## config.mk

```make
export PLATFORM = asap7
export DESIGN_NAME = uart_tx
export DESIGN_NICKNAME = d
export VERILOG_FILES = /design/src/rtl/uart_pkg.sv /design/src/rtl/uart_baud_gen.sv /design/src/rtl/uart_tx.sv
export SDC_FILE = /design/constraint.sdc
export NUM_CORES = 1
export LEC_CHECK = 0
export BUFFER_PORTS_ARGS = -buffer_cell BUFx2_ASAP7_75t_R
export CAP_MARGIN = 0
export CORE_ASPECT_RATIO = 1.2
export CORE_MARGIN = 1.2
export CORE_UTILIZATION = 53
export CORNER = TC
export CTS_CLUSTER_SIZE = 12
export DETAILED_ROUTE_END_ITERATION = 8
export HOLD_SLACK_MARGIN = 5.0
export PLACE_DENSITY = 0.77
export RECOVER_POWER = 100
export SLEW_MARGIN = 10
export SYNTH_ARGS = -nofsm -noshare
export SYNTH_HDL_FRONTEND = slang
export SYNTH_HIERARCHICAL = 1
export SYNTH_MINIMUM_KEEP_SIZE = 0
export SYNTH_SLANG_ARGS = --single-unit
```

## constraint.sdc

```tcl
# times in ps, capacitances in fF
create_clock -name clk -period 320 [get_ports clk]
set_input_delay 32 -clock clk [delete_from_list [all_inputs] [get_ports clk]]
set_output_delay 32 -clock clk [all_outputs]
set_load 1 [all_outputs]
```

## src/rtl/uart_pkg.sv

```systemverilog
// Shared UART definitions: FSM state encoding, parity mode codes and a parity helper.
// Imported by both the transmitter and the receiver.
package uart_pkg;

    typedef enum logic [2:0] {
        S_IDLE   = 3'd0,
        S_START  = 3'd1,
        S_DATA   = 3'd2,
        S_PARITY = 3'd3,
        S_STOP   = 3'd4
    } uart_state_e;

    localparam int PAR_NONE = 0;
    localparam int PAR_EVEN = 1;
    localparam int PAR_ODD  = 2;

    // Parity bit for the low nbits of data under the given mode (PAR_NONE yields the even value).
    function automatic logic parity_of(input logic [7:0] data, input int nbits, input int mode);
        logic p;
        p = 1'b0;
        for (int j = 0; j < 8; j++) begin
            if (j < nbits) begin
                p = p ^ data[j];
            end
        end
        return (mode == PAR_ODD) ? ~p : p;
    endfunction

endpackage

```

## src/rtl/uart_baud_gen.sv

```systemverilog
// Bit-period clock-enable generator: bit_tick marks the last system cycle of each serial bit.
// Held at count 0 while restart is high so a new frame always begins on a full bit period.
module uart_baud_gen #(
    parameter int BAUD_DIV = 104
) (
    input  logic clk,
    input  logic rst,
    input  logic restart,
    output logic bit_tick
);

    localparam int CW = $clog2(BAUD_DIV);
    localparam logic [CW-1:0] LAST = CW'(BAUD_DIV - 1);

    logic [CW-1:0] cnt;

    always_ff @(posedge clk or negedge rst) begin
        if (!rst) begin
            cnt <= '0;
        end else if (restart || (cnt == LAST)) begin
            cnt <= '0;
        end else begin
            cnt <= cnt + 1'b1;
        end
    end

    assign bit_tick = !restart && (cnt == LAST);

endmodule

```

## src/rtl/uart_tx.sv

```systemverilog
// UART transmitter: accepts a byte on a valid/ready handshake and serialises it LSB-first
// as start, data, optional parity and stop bits, with all outputs registered.
module uart_tx
    import uart_pkg::*;
#(
    parameter int DATA_BITS = 8,
    parameter int PARITY    = 0,
    parameter int STOP_BITS = 1,
    parameter int BAUD_DIV  = 104
) (
    input  logic       clk,
    input  logic       rst,
    input  logic [7:0] I_DATA,
    input  logic       I_VALID,
    output logic       O_READY,
    output logic       O_DONE,
    output logic       Tx
);

    localparam int BCW = $clog2(DATA_BITS + 1);
    localparam logic [BCW-1:0] LAST_DATA = BCW'(DATA_BITS - 1);
    localparam logic [BCW-1:0] LAST_STOP = BCW'(STOP_BITS - 1);

    uart_state_e          state_q, state_nx;
    logic [DATA_BITS-1:0] shift_q, shift_nx;
    logic                 par_q, par_nx;
    logic [BCW-1:0]       bcnt_q, bcnt_nx;
    logic                 tx_q, tx_nx;
    logic                 ready_q;
    logic                 done_q, done_nx;
    logic                 bit_tick;
    logic                 accept;

    assign accept = I_VALID && ready_q;

    uart_baud_gen #(
        .BAUD_DIV (BAUD_DIV)
    ) u_baud (
        .clk      (clk),
        .rst      (rst),
        .restart  (state_q == S_IDLE),
        .bit_tick (bit_tick)
    );

    // The bit counter is reused in STOP to count stop bits.
    always_comb begin
        state_nx = state_q;
        shift_nx = shift_q;
        par_nx   = par_q;
        bcnt_nx  = bcnt_q;
        done_nx  = 1'b0;
        case (state_q)
            S_IDLE: begin
                if (accept) begin
                    state_nx = S_START;
                    shift_nx = I_DATA[DATA_BITS-1:0];
                    par_nx   = parity_of(I_DATA, DATA_BITS, PARITY);
                    bcnt_nx  = '0;
                end
            end
            S_START: begin
                if (bit_tick) begin
                    state_nx = S_DATA;
                    bcnt_nx  = '0;
                end
            end
            S_DATA: begin
                if (bit_tick) begin
                    shift_nx = shift_q >> 1;
                    if (bcnt_q == LAST_DATA) begin
                        bcnt_nx  = '0;
                        state_nx = (PARITY != PAR_NONE) ? S_PARITY : S_STOP;
                    end else begin
                        bcnt_nx = bcnt_q + 1'b1;
                    end
                end
            end
            S_PARITY: begin
                if (bit_tick) begin
                    state_nx = S_STOP;
                    bcnt_nx  = '0;
                end
            end
            S_STOP: begin
                if (bit_tick) begin
                    if (bcnt_q == LAST_STOP) begin
                        state_nx = S_IDLE;
                        done_nx  = 1'b1;
                    end else begin
                        bcnt_nx = bcnt_q + 1'b1;
                    end
                end
            end
            default: begin
                state_nx = S_IDLE;
            end
        endcase
    end

    // Line level is computed from the next state so Tx changes on the same edge as the state.
    always_comb begin
        tx_nx = 1'b1;
        case (state_nx)
            S_START:  tx_nx = 1'b0;
            S_DATA:   tx_nx = shift_nx[0];
            S_PARITY: tx_nx = par_nx;
            default:  tx_nx = 1'b1;
        endcase
    end

    always_ff @(posedge clk or negedge rst) begin
        if (!rst) begin
            state_q <= S_IDLE;
            shift_q <= '0;
            par_q   <= 1'b0;
            bcnt_q  <= '0;
            tx_q    <= 1'b1;
            ready_q <= 1'b1;
            done_q  <= 1'b0;
        end else begin
            state_q <= state_nx;
            shift_q <= shift_nx;
            par_q   <= par_nx;
            bcnt_q  <= bcnt_nx;
            tx_q    <= tx_nx;
            ready_q <= (state_nx == S_IDLE);
            done_q  <= done_nx;
        end
    end

    assign Tx      = tx_q;
    assign O_READY = ready_q;
    assign O_DONE  = done_q;

endmodule
```

Yosys cells after proc, flatten, opt, wreduce, memory -nomap -nowiden
Cells that the tools add are included.

storage, ports and cells
  flip-flop bits (word level) = 26
  latch bits = 0
  RAM bits = 0
  memory bits (read-only) = 0
  bits of input ports = 11
  output and inout port bits = 3
  logic and storage cells = 69
  memories = 0

cells by class
  add/subtract/negate cells = 2
  $mul = 0
  div/mod/pow operators = 0
  magnitude comparators = 0
  equality and inequality tests = 14
  shift operators = 0
  multiplexer cells = 25
  bitwise operators = 7
  reduce and logical (&&, ||, !) cells = 12

operator list
  cell                                            number
  two-way mux 4 bit                               6
  two-way mux 3 bit                               7
  two-way mux 8 bit                               2
  case mux 4 bit (4 select lines)                 1
  case mux 8 bit (2 select lines)                 1
  case mux 3 bit (5 select lines)                 1
  == test 3 x 2 -> 1 bit (second input constant)  4
  != test 2 bit (second input constant)           4
  adder 7 x 1 -> 7 bit (second input constant)    1
  == test 7 bit (second input constant)           1
  two-way mux 7 bit                               1
  bitwise XOR 1 bit                               7
  == test 3 x 1 -> 1 bit (second input constant)  2
  logical NOT 3 bit                               2
  AND reduction 6 bit                             1
  two-way mux 1 bit                               5
  adder 4 x 1 -> 4 bit (second input constant)    1
  == test 4 x 3 -> 1 bit (second input constant)  1
  logical NOT 4 bit                               1
  nonzero test 4 bit                              1
  == test 3 bit (second input constant)           1
  case mux 1 bit (3 select lines)                 1
  AND reduction 3 bit                             1
  logical AND 1 bit                               2
  5 further kinds                                 5

Depth between registers and ports, before layout
Gate-level depths: netlist of the first run.

  depth in word-level cells = 10
  mapped depth = 9
  gate-level depth less buffers = 8

Modules after synthesis
Netlist of the first run, hierarchy kept.

by module, submodules not included
  module         instances  cells an instance  area each (sq um)
  uart_tx        1          116                16.330
  uart_baud_gen  1          38                 5.817

Worst setup path after synthesis of the first run
Ideal clock, no wire load.

  path type = register to register
  from = register u_baud.cnt[3]
  to = register tx_q, in the netlist Tx
  library setup time = 28.2 ps
  data arrival time = 304.2 ps
  required time = 291.8 ps
  slack = -12.4 ps
  stages on the path, launching flop included = 9
  path buffers = 0
  clock period less this slack = 332.4 ps
  path through = DFFASRHQNx1 > INVx1 > OR4x1 > NOR3x1 > AND2x2 > AND3x1 > AO22x1 > AOI211x1 > OAI22x1

on the way
  word-level cells in the longest chain between the ends = 6

RTL lines
  what                                                              RTL line             text
  from (decl)                                                       uart_baud_gen.sv:15  logic [CW-1:0] cnt;
  from (signal assigned)                                            uart_baud_gen.sv:23  cnt <= cnt + 1'b1;
  == test 7 bit *                                                   uart_baud_gen.sv:27  assign bit_tick = !restart && (cnt == LAST);
  logical AND 1 bit *                                               uart_baud_gen.sv:27
  via bit_tick                                                      uart_tx.sv:31        logic bit_tick;
  two-way mux 3 bit, on equally long branches                       -
  case mux 3 bit (5 select lines)                                   uart_tx.sv:52        case (state_q)
  == test 3 x 2 -> 1 bit or == test 3 x 1 -> 1 bit (tied branches)  uart_tx.sv:103       case (state_nx)
  case mux 1 bit (3 select lines) *                                 uart_tx.sv:103
  via tx_nx                                                         uart_tx.sv:28        logic tx_q, tx_nx;
  to (signal assigned)                                              uart_tx.sv:125       tx_q <= tx_nx;
  to (decl)                                                         uart_tx.sv:28

The timed path passes the listed nets; every way through them passes the cells marked *. The select of a mux whose other input is x is not followed.
A chain may end at the register's enable or synchronous reset.

Worst setup path after layout of the first run
Ends and elaborated chain as after synthesis.

==> results of run 1 <==
[final timing paths]
kind,end,cells past startpoint,from
worst max-delay path,Tx,8,u_baud/cnt[3]
worst min-delay path,u_baud/cnt[0],2,rst
worst max register to register,Tx,8,u_baud/cnt[3]
worst min register to register,Tx,1,par_q
max in group asynchronous,Tx,2,rst
min in group clk,shift_q[7],3,I_DATA[7]
[cell usage in the layout, fill, tap and decap left out]
cell type and count:
AOI21x1 1, OAI22x1 1, NAND2x1 11, XOR2x2 1, BUFx2 18, AND2x2 5
AND5x1 1, NOR2x1 4, AND4x1 5, BUFx3 10, INVx2 1, OA211x2 1
AO22x1 7, AO21x1 12, AO31x2 1, DFFASRHQNx1 26, OR3x2 1, INVx1 26
OR4x1 2, OA21x2 2, AND3x1 11, OAI21x1 2, AOI211x1 2, XNOR2x2 7
TIEHIx1 26, OR2x2 2, OR5x1 2, NOR3x1 3, AO221x1 1, OR3x1 3
AO21x2 2, AOI22x1 1, AND3x2 2, OA31x2 1
[through the flow]
| stage | util, % | worst slack, ps |
|---|---|---|
| after floorplan | - | 0.06667 |
| final | 66.56 | 11.56 |
| after global placement | 65.93 | 25.72 |
| after CTS | 66.85 | 12.07 |
| after global routing | 66.56 | 1.585 |
| after detailed placement | 65.93 | 17.08 |
[sequential cells by signal, summed over array words and instances, names as in the netlist]
name	flops
state_q	3
u_baud/cnt	7
par_q	1
bcnt_q	4
shift_q	8
O_DONE	1
Tx	1
O_READY	1
[layer usage]
metal,vias up,track usage [%],wire [microns]
M5,0,1.634,5
M4,6,2.003,28
M1,589,-,-
M7,-,0,0
M2,873,13.13,138
M3,74,14.19,205
M6,0,0,0
[cell type report]
cell class	instances	area, sq um	area share, %
timing repair buffer	25	1.968	7.513
multi-input combinational	94	10.37	39.57
clock buffer	3	0.2187	0.8347
sequential	26	9.856	37.62
tap	50	1.458	5.565
tie	26	1.137	4.341
inverter	27	1.196	4.563
[power by group through the flow]
stage / clock network [W] / logic, W / registers, W
after floorplan: 0 / 0.0000846 / 0.000130
after global placement: 0 / 0.000116 / 0.000123
after detailed placement: 0 / 0.000118 / 0.000124
after CTS: 0.0000361 / 0.000119 / 0.000121
after global routing: 0.0000385 / 0.000125 / 0.000122
final: 0.0000358 / 0.000119 / 0.000121
[repair_timing]
action	CTS	global route
hold endpoints to repair	25	0
hold buffers	2	0
endpoints found under the setup margin	0	1
[logic make-up after synthesis]
kind of cell,after synthesis,share of synthesized area [%]
AO/OA/AOI/OAI,34,18.43
XOR/XNOR,8,5.793
buffers and inverters,32,7.834
flip-flops,26,44.50
other,2,0.3950
AND/OR/NAND/NOR,52,23.04
==> out/metrics.yaml, run 1 <==
yosys:
  synth_commonest_cells: "27 x INVx1, 26 x DFFASRHQNx1, 12 x AO21x1"
  yosys.cell_types.count: 35
  synthMostInstantiatedCell: "INVx1"
  synth_top_cell_area_share_pct: 44.50
  syn_inst: 154
  synth_flop_cell: "DFFASRHQNx1"
  syn-cell-area_sq_um: 22.15
  synth-seq-cells: 26
  yosysWarnings: 33
  ys_seq_area_share_pct: 44.50
  synth.avg_cell_area_sq_um: 0.1438
  synth_area_leaders: "DFFASRHQNx1 45%, INVx1 5.3%, XNOR2x2 5.1%, AO21x1 4.7%, AND3x1 4.3%"
  async_flop_share_pct: 100.0
  synth.largest_area_cell: "DFFASRHQNx1"
cts:
  cts.clk_slew.worst_paths_ps: 38
  numClockSinks: 26
  cts_tree: "done"
  clk_path_buf_depth: 2
  insertion_delay_ps: 49
  ctsHtreeMaxLevel: 1
  cts_setup_buffers: 0
  cts_resized: 0
  cts_root_buf: "BUFx2"
  cts_inserted_buffers: 3
floorplanning:
  dieHeight_microns: 9.481
  initial_utilization_pct: 56.26
  die-area_sq_um: 78.70
  die_width_microns: 8.301
  row_count: 25
  core_sq_um: 39.37
  pin_count: 14
timing:
  fin_crit_sh_pct: 96.39
  slew_headroom_pct: 62.44
  setup_viol: 0
  tightest_slew_ps: 120.2
  hold_violations: 0
  fmax_mhz: 3242
  rsz0062_at_grt: "no"
  slew_violations: 0
  whs_ps: 10.24
  period_needed_ps: 308.4
  skew_ps: 4.575
  finalSetupTns_ps: 0
final_layout:
  synthToLayoutAreaGrowth_pct: 18.30
  diodes: 0
  stdcell_area_sq_um: 26.20
  drive_gt1_share_pct: 26.87
  final_nets: 214
  post_layout_nonfiller_instances: 251
  fillers: 207
power:
  power_w: 0.0002760
  seqPwrFrac_pct: 43.8
  power.share.clock_pct: 13.0
  p_int_w: 0.0001759
  p_switching_w: 0.0001001
  power.density_nw_per_um2: 10530
  p_leak_nw: 18.01
  switching_share_pct: 36.25
  max-vdd-ir-drop_mv: 4.058
  combPwrFrac_pct: 43.3
critical_path:
  worstPathRequired_ps: 350
  worst_setup_path_end_kind: "flop"
  cp_top_family: "simple AND/OR/NAND/NOR gates"
  worstPathCellList: "INVx2, OR4x1, NOR3x1, AND2x2, AND3x2, AO22x1, AOI211x1, OAI22x1"
  cp_slowest_stage_delay_ps: 70
  crit_path_max_fanout: 9
  worstPathArrival_ps: 339
  r2r_slack_ps: 12
  critPathLaunchType: "flop"
  cp_slowest_cell: "DFFASRHQNx1"
  crit_buf_inv: 1
  critical_path_class: "flop to flop"
grt:
  gr-total-overflow: 0
  grt_max_degree: 27
  grt_pass1_wl_microns: 646
  grt_pass1_vias: 1501
  grtUsageTotal_pct: 6.410
job:
  maxCapViolations: 0
detailed_routing:
  ant_nets: 0
  firstDrtPassIters: 2
  drc: 0
  drtIter0Drc: 28
  vias_per_cell: 6.143
  vias: 1542
  routed_wl_microns: 378
  wl_per_cell_microns: 1.506
hold_path:
  hp-class: "primary input to asynchronous set/reset pin"
place:
  dp.final_hpwl_microns: 297.1
  numPortBuffers: 13
  dp.cells: 246
  place_area_sq_um: 25.95
  finalWeightedCongestion: 0.5326
outcome:
  status: "finished clean"
Note: power is estimated with default switching activity, not from simulation.
==> run 2, diff against run 1 <==
Settings changed: CORE_UTILIZATION 53 to 35, PLACE_DENSITY 0.77 to unset.
==> run 2 against run 1 <==
Compared with the run above:
- maximum frequency up 0.24%
- worst setup slack better by 0.74 ps
- critical path depth down 2
- count of clock-buffer cells in the layout unchanged
- clock skew up 0.43 ps
- critical endpoint is now bcnt_q[1]
- largest power group is now combinational cells
==> out/metrics.yaml, run 2 (synthesis results as in run 1) <==
timing:
  finalSetupTns_ps: 0  # unchanged
  hold_violations: 0  # unchanged
  skew_ps: 5.006  # +0.4305 ps
  fmax_mhz: 3250  # +0.24%
  slew_violations: 0  # unchanged
  setup_ws_ps: 12.30  # +0.7425 ps
  slew_headroom_pct: 62.73  # +0.29 points
  rsz0062_at_grt: "no"
  fin_crit_sh_pct: 96.16  # -0.23 points
  period_needed_ps: 307.7  # -0.7425 ps
  tightest_slew_ps: 119.3  # -0.9212 ps
  setup_viol: 0  # unchanged
grt:
  gr-total-overflow: 0  # unchanged
  grt_max_degree: 27  # unchanged
  grt_pass1_wl_microns: 624  # -3.4%
  grtUsageTotal_pct: 4.444  # -2.0 points
  grt_pass1_vias: 1415  # -5.7%
detailed_routing:
  routed_wl_microns: 356  # -5.8%
  firstDrtPassIters: 3  # +1
  wl_per_cell_microns: 1.333  # -11%
  vias: 1474  # -4.4%
  m3_length_microns: 181  # -12%
  wl_m2_microns: 148  # +7.2%
  route.m4.wl_microns: 19  # -32%
  drc: 0  # unchanged
  ant_nets: 0  # unchanged
  drtIter0Drc: 31  # +11%
  vias_per_cell: 5.521  # -10%
place:
  numPortBuffers: 13  # unchanged
  dp.final_hpwl_microns: 273.6  # -7.9%
  dp_worst_setup_slack_ps: 15.43  # -1.657 ps
  finalWeightedCongestion: 0.5643  # +6.0%
critical_path:
  worstPathRequired_ps: 359  # +8 ps
  worstPathArrival_ps: 346  # +7 ps
  critPathLaunchType: "flop"
  worst_setup_path_end_kind: "flop"
  crit_path_max_fanout: 7  # -2
  critical_path_class: "flop to flop"
floorplanning:
  initial_utilization_pct: 36.84  # -19 points
  row_count: 31  # +24%
  die_width_microns: 9.661  # +16%
  pin_count: 14  # unchanged
  die-area_sq_um: 107.4  # +36%
  core_sq_um: 60.11  # +53%
  dieHeight_microns: 11.11  # +17%
cts:
  cts_root_buf: "BUFx2"
  clk_path_buf_depth: 2  # unchanged
  ctsHtreeMaxLevel: 1  # unchanged
  cts.clk_slew.worst_paths_ps: 43  # +5 ps
  insertion_delay_ps: 50  # about the same
  cts_inserted_buffers: 3  # unchanged
  cts_setup_buffers: 0  # unchanged
  numClockSinks: 26  # unchanged
  cts_resized: 0  # unchanged
  cts_tree: "done"
power:
  power.density_nw_per_um2: 10340  # -1.8%
  max-vdd-ir-drop_mv: 2.058  # -49%
  power_w: 0.0002780  # +0.70%
  p_leak_nw: 18.65  # +3.6%
final_layout:
  synthToLayoutAreaGrowth_pct: 21.33
  largest_reg_flops: 8  # unchanged
  mostFrequentLayoutCells: "26 x DFFASRHQNx1, 26 x TIEHIx1, 26 x INVx1"
  reg_top3: "shift_q (8), u_baud/cnt (7), bcnt_q (4)"
  diodes: 0  # unchanged
  final_nets: 218  # +1.9%
  drive_gt1_share_pct: 27.80  # +0.94 points
  final_util_pct: 44.70  # -22 points
  regMostFlops: "shift_q"
hold_path:
  hp-class: "primary input to asynchronous set/reset pin"
outcome:
  status: "finished clean"
job:
  maxCapViolations: 0  # unchanged
[run 2: cell count changes in the layout (fill, tap and decap cells not counted), sizes merged]
cell and delta:
BUF +4
[run 2: critical path, cell delays in order (launching register included)]
cell and delay (ps):
DFFASRHQNx1 82, OR4x1 51, NOR3x1 31, AND2x2 29, AO221x1 49, AND4x1 37
AO21x2 17
[run 2: final cells by class]
| class | count | area (sq um) |
|---|---|---|
| inverters | 27 | 1.196 |
| repair buffers | 29 | 2.304 |
| clock buffers | 3 | 0.2187 |
| flip-flops and latches | 26 | 9.856 |
| fillers | 328 | 33.24 |
| multi-input cells | 94 | 10.35 |
| tie cells | 26 | 1.137 |
| well taps | 62 | 1.808 |
[run 2: worst paths after layout]
| path | end | startpoint | slack, ps | cells past startpoint |
|---|---|---|---|---|
| max reg2reg | bcnt_q[1] | u_baud/cnt[5] | 12 | 6 |
| min reg2reg | Tx | par_q | 56 | 1 |
| max | bcnt_q[1] | u_baud/cnt[5] | 12 | 6 |
| max in group asynchronous | Tx | rst | 253 | 2 |
| min in group clk | shift_q[7] | I_DATA[7] | 13 | 3 |
| min | O_DONE | rst | 8 | 2 |
[run 2: power by group]
part,switching [W],internal (W)
Sequential,0.0000123,0.000107
Clock,0.0000276,0.00000987
Combinational,0.0000595,0.0000614
Total,0.0000995,0.000178
[run 2: metal layers]
metal | part of all wire, % | track usage (%) | up-vias
M5 | 1.7 | 1.250 | 0
M7 | 0 | 0 | -
M3 | 51 | 8.904 | 35
M2 | 42 | 10.12 | 836
M6 | 0 | 0 | 0
M1 | - | - | 597
M4 | 5.3 | 1.368 | 6
[run 2: repair_timing]
| item | CTS | global route |
|---|---|---|
| endpoints found under the hold margin | 25 | 0 |
| endpoints found under the setup margin | 0 | 0 |
| hold buffers | 2 | 0 |
[run 2: stage by stage]
| step | hold slack (ps) | std cells | cell area, sq um |
|---|---|---|---|
| after floorplan | 5.332 | 178 | 23.23 |
| after global placement | 56.23 | 262 | 26.65 |
| after detailed placement | 56.38 | 262 | 26.65 |
| after CTS | 8.781 | 267 | 27.02 |
| after global routing | 9.936 | 267 | 26.87 |
| final | 8.270 | 267 | 26.87 |
==> run 3, diff against run 2 <==
Settings changed: CORE_UTILIZATION 35 to 53, PLACE_DENSITY set to 0.77.
Clock period 320 ps to 270 ps, I/O delays scaled along.
==> run 3 against run 2 <==
Compared with the run above:
- the run now ends with setup timing unresolved
- sequential share of layout area is 2.5 points lower
- core utilization is 28 points higher
- die area is 27% lower
- combinational power is 32% higher
- final area is 7.2% higher
- critical path type unchanged
==> out/metrics.yaml, run 3 (synthesis results as in run 1) <==
critical_path:
  endpoint: "bcnt_q[1]"
  crit_buf_inv: 1  # +1
  worstPathArrival_ps: 321  # -25 ps
  worstPathCellList: "INVx2, OR4x1, NOR3x1, AND2x2, AO221x1, AND4x1, AO21x2"
  crit_path_max_fanout: 4  # -3
  worstPathRequired_ps: 306  # -52 ps
  critPathLaunchType: "flop"
  r2r-start: "u_baud/cnt[3]"
  cp_slowest_stage_delay_ps: 71  # -10 ps
  critical_path.startpoint: "u_baud/cnt[3]"
  reg2reg_to: "bcnt_q[1]"
  worst-path-stages: 7  # +1
  cp_top_family: "simple AND/OR/NAND/NOR gates"
  r2r_slack_ps: -15  # -27 ps
  critical_path_class: "flop to flop"
  cp_slowest_cell: "DFFASRHQNx1"
  ff2ff_path_depth: 7  # +1
  worst_setup_path_end_kind: "flop"
detailed_routing:
  m3_length_microns: 227  # +25%
  route.m4.wl_microns: 26  # +37%
  drc: 0  # unchanged
  drtIter0Drc: 28  # -9.7%
  routed_wl_microns: 405  # +14%
  ant_nets: 0  # unchanged
  vias_per_cell: 5.859  # +6.1%
  wl_m2_microns: 144  # -2.7%
  vias: 1617  # +9.7%
  wl_per_cell_microns: 1.467  # +10%
  firstDrtPassIters: 2  # -1
final_layout:
  final_nets: 238  # +9.2%
  mostFrequentLayoutCells: "27 x BUFx2, 26 x DFFASRHQNx1, 26 x TIEHIx1"
  diodes: 0  # unchanged
  regMostFlops: "shift_q"
  final_util_pct: 73.15  # +28 points
  final_common_cell: "BUFx2"
  fillers: 199  # -39%
  drive_gt1_share_pct: 38.94  # +11 points
  largest_reg_flops: 8  # unchanged
  synthToLayoutAreaGrowth_pct: 30.02
  reg_top3: "shift_q (8), u_baud/cnt (7), bcnt_q (4)"
job:
  maxCapViolations: 0  # unchanged
timing:
  setup_viol: 12  # +12
  whs_ps: 7.507  # -0.7622 ps
  slew_violations: 0  # unchanged
  fin_crit_sh_pct: 105.6  # +9.4 points
  period_needed_ps: 285.0  # -22.67 ps
  rsz0062_at_grt: "yes"
  slew_headroom_pct: 65.71  # +3.0 points
  tightest_slew_ps: 109.7  # -9.535 ps
  setup_ws_ps: -15.03  # -27.33 ps
  fmax_mhz: 3508  # +8.0%
  skew_ps: 6.023  # +1.017 ps
  hold_violations: 0  # unchanged
floorplanning:
  die-area_sq_um: 78.70  # -27%
  pin_count: 14  # unchanged
  core_sq_um: 39.37  # -35%
  initial_utilization_pct: 56.26  # +19 points
  die_width_microns: 8.301  # -14%
  row_count: 25  # -19%
  dieHeight_microns: 9.481  # -15%
place:
  dp.final_hpwl_microns: 314.5  # +15%
  finalWeightedCongestion: 0.4927  # -13%
  numPortBuffers: 13  # unchanged
power:
  power.density_nw_per_um2: 12180  # +18%
  p_leak_nw: 22.95  # +23%
  max-vdd-ir-drop_mv: 7.969  # +290%
outcome:
  violations: "setup timing"
  status: "finished with violations"
hold_path:
  hold_start: "I_DATA[5]"
  hp-class: "primary input to flop"
grt:
  grt_pass1_wl_microns: 682  # +9.3%
  grtUsageTotal_pct: 6.784  # +2.3 points
  grt_max_degree: 25  # -7.4%
  gr-total-overflow: 0  # unchanged
  grt_pass1_vias: 1574  # +11%
cts:
  numClockSinks: 26  # unchanged
  cts_inserted_buffers: 3  # unchanged
  clk_path_buf_depth: 2  # unchanged
  insertion_delay_ps: 52  # +2 ps
  cts.clk_slew.worst_paths_ps: 46  # +3 ps
  cts_tree: "done"
  ctsHtreeMaxLevel: 1  # unchanged
  cts_root_buf: "BUFx2"
-- run 3: cell count changes in the layout (fill, tap and decap cells not counted), sizes merged --
| cell | change |
|---|---|
| BUF | +20 |
| INV | +1 |
-- run 3: metrics by stage --
stage	cells	total power, W	TNS [ps]	worst slack [ps]	cell area, sq um
detailed placement	261	0.0003022	-53.51	-10.59	27.64
floorplan	178	0.0002582	-268.7	-38.44	23.50
global route	276	0.0003640	-221.4	-22.53	28.80
finish	276	0.0003507	-114.9	-15.03	28.80
global placement	261	0.0002989	-19.65	-6.582	27.64
CTS	273	0.0003511	-115.1	-15.19	28.58
-- run 3: worst min-delay path by stage --
| stage | endpoint | depth (start not counted) |
|---|---|---|
| floorplan | O_READY | 0 |
| global placement | bcnt_q[3] | 1 |
| detailed placement | O_DONE | 1 |
| CTS | shift_q[7] | 3 |
| finish | shift_q[5] | 3 |
| global route | shift_q[5] | 3 |
-- run 3: worst register-to-register path: stages (launching register included) --
cell and delay [ps]:
DFFASRHQNx1 71, INVx2 11, OR4x1 44, NOR3x1 24, AND2x2 27, AO221x1 39
AND4x1 34, AO21x2 18
-- run 3: layout make-up --
cell class | count | area (sq um) | share of cell area, %
Multi-Input combinational cell | 94 | 10.72 | 37.22
Sequential cell | 26 | 9.856 | 34.23
Timing Repair Buffer | 49 | 4.112 | 14.28
Tap cell | 50 | 1.458 | 5.063
Inverter | 27 | 1.225 | 4.253
Tie cell | 26 | 1.137 | 3.949
Clock buffer | 3 | 0.2187 | 0.7595
Clock inverter | 1 | 0.07290 | 0.2532
-- run 3: power by group --
group | switching (W) | internal (W) | total [W]
clock | 0.0000352 | 0.0000132 | 0.0000484
sequential | 0.0000152 | 0.000127 | 0.000142
combinational | 0.0000763 | 0.0000837 | 0.000160
total | 0.000127 | 0.000224 | 0.000351
-- run 3: repair_timing --
item / 4_1_cts / 5_1_grt
hold buffers: 7 / 3
setup endpoints to repair: 13 / 13
hold endpoints to repair: 27 / 3
setup buffers: 1 / 0
pin swaps: 6 / 0
gates resized for setup: 3 / 1
-- run 3: metal layers --
layer / track usage, % / vias up / part of all wire (%)
M3: 15.76 / 72 / 56
M1: - / 638 / -
M2: 13.06 / 899 / 36
M5: 1.852 / 0 / 1.5
M6: 0 / 0 / 0
M4: 1.898 / 8 / 6.4
M7: 0 / - / 0
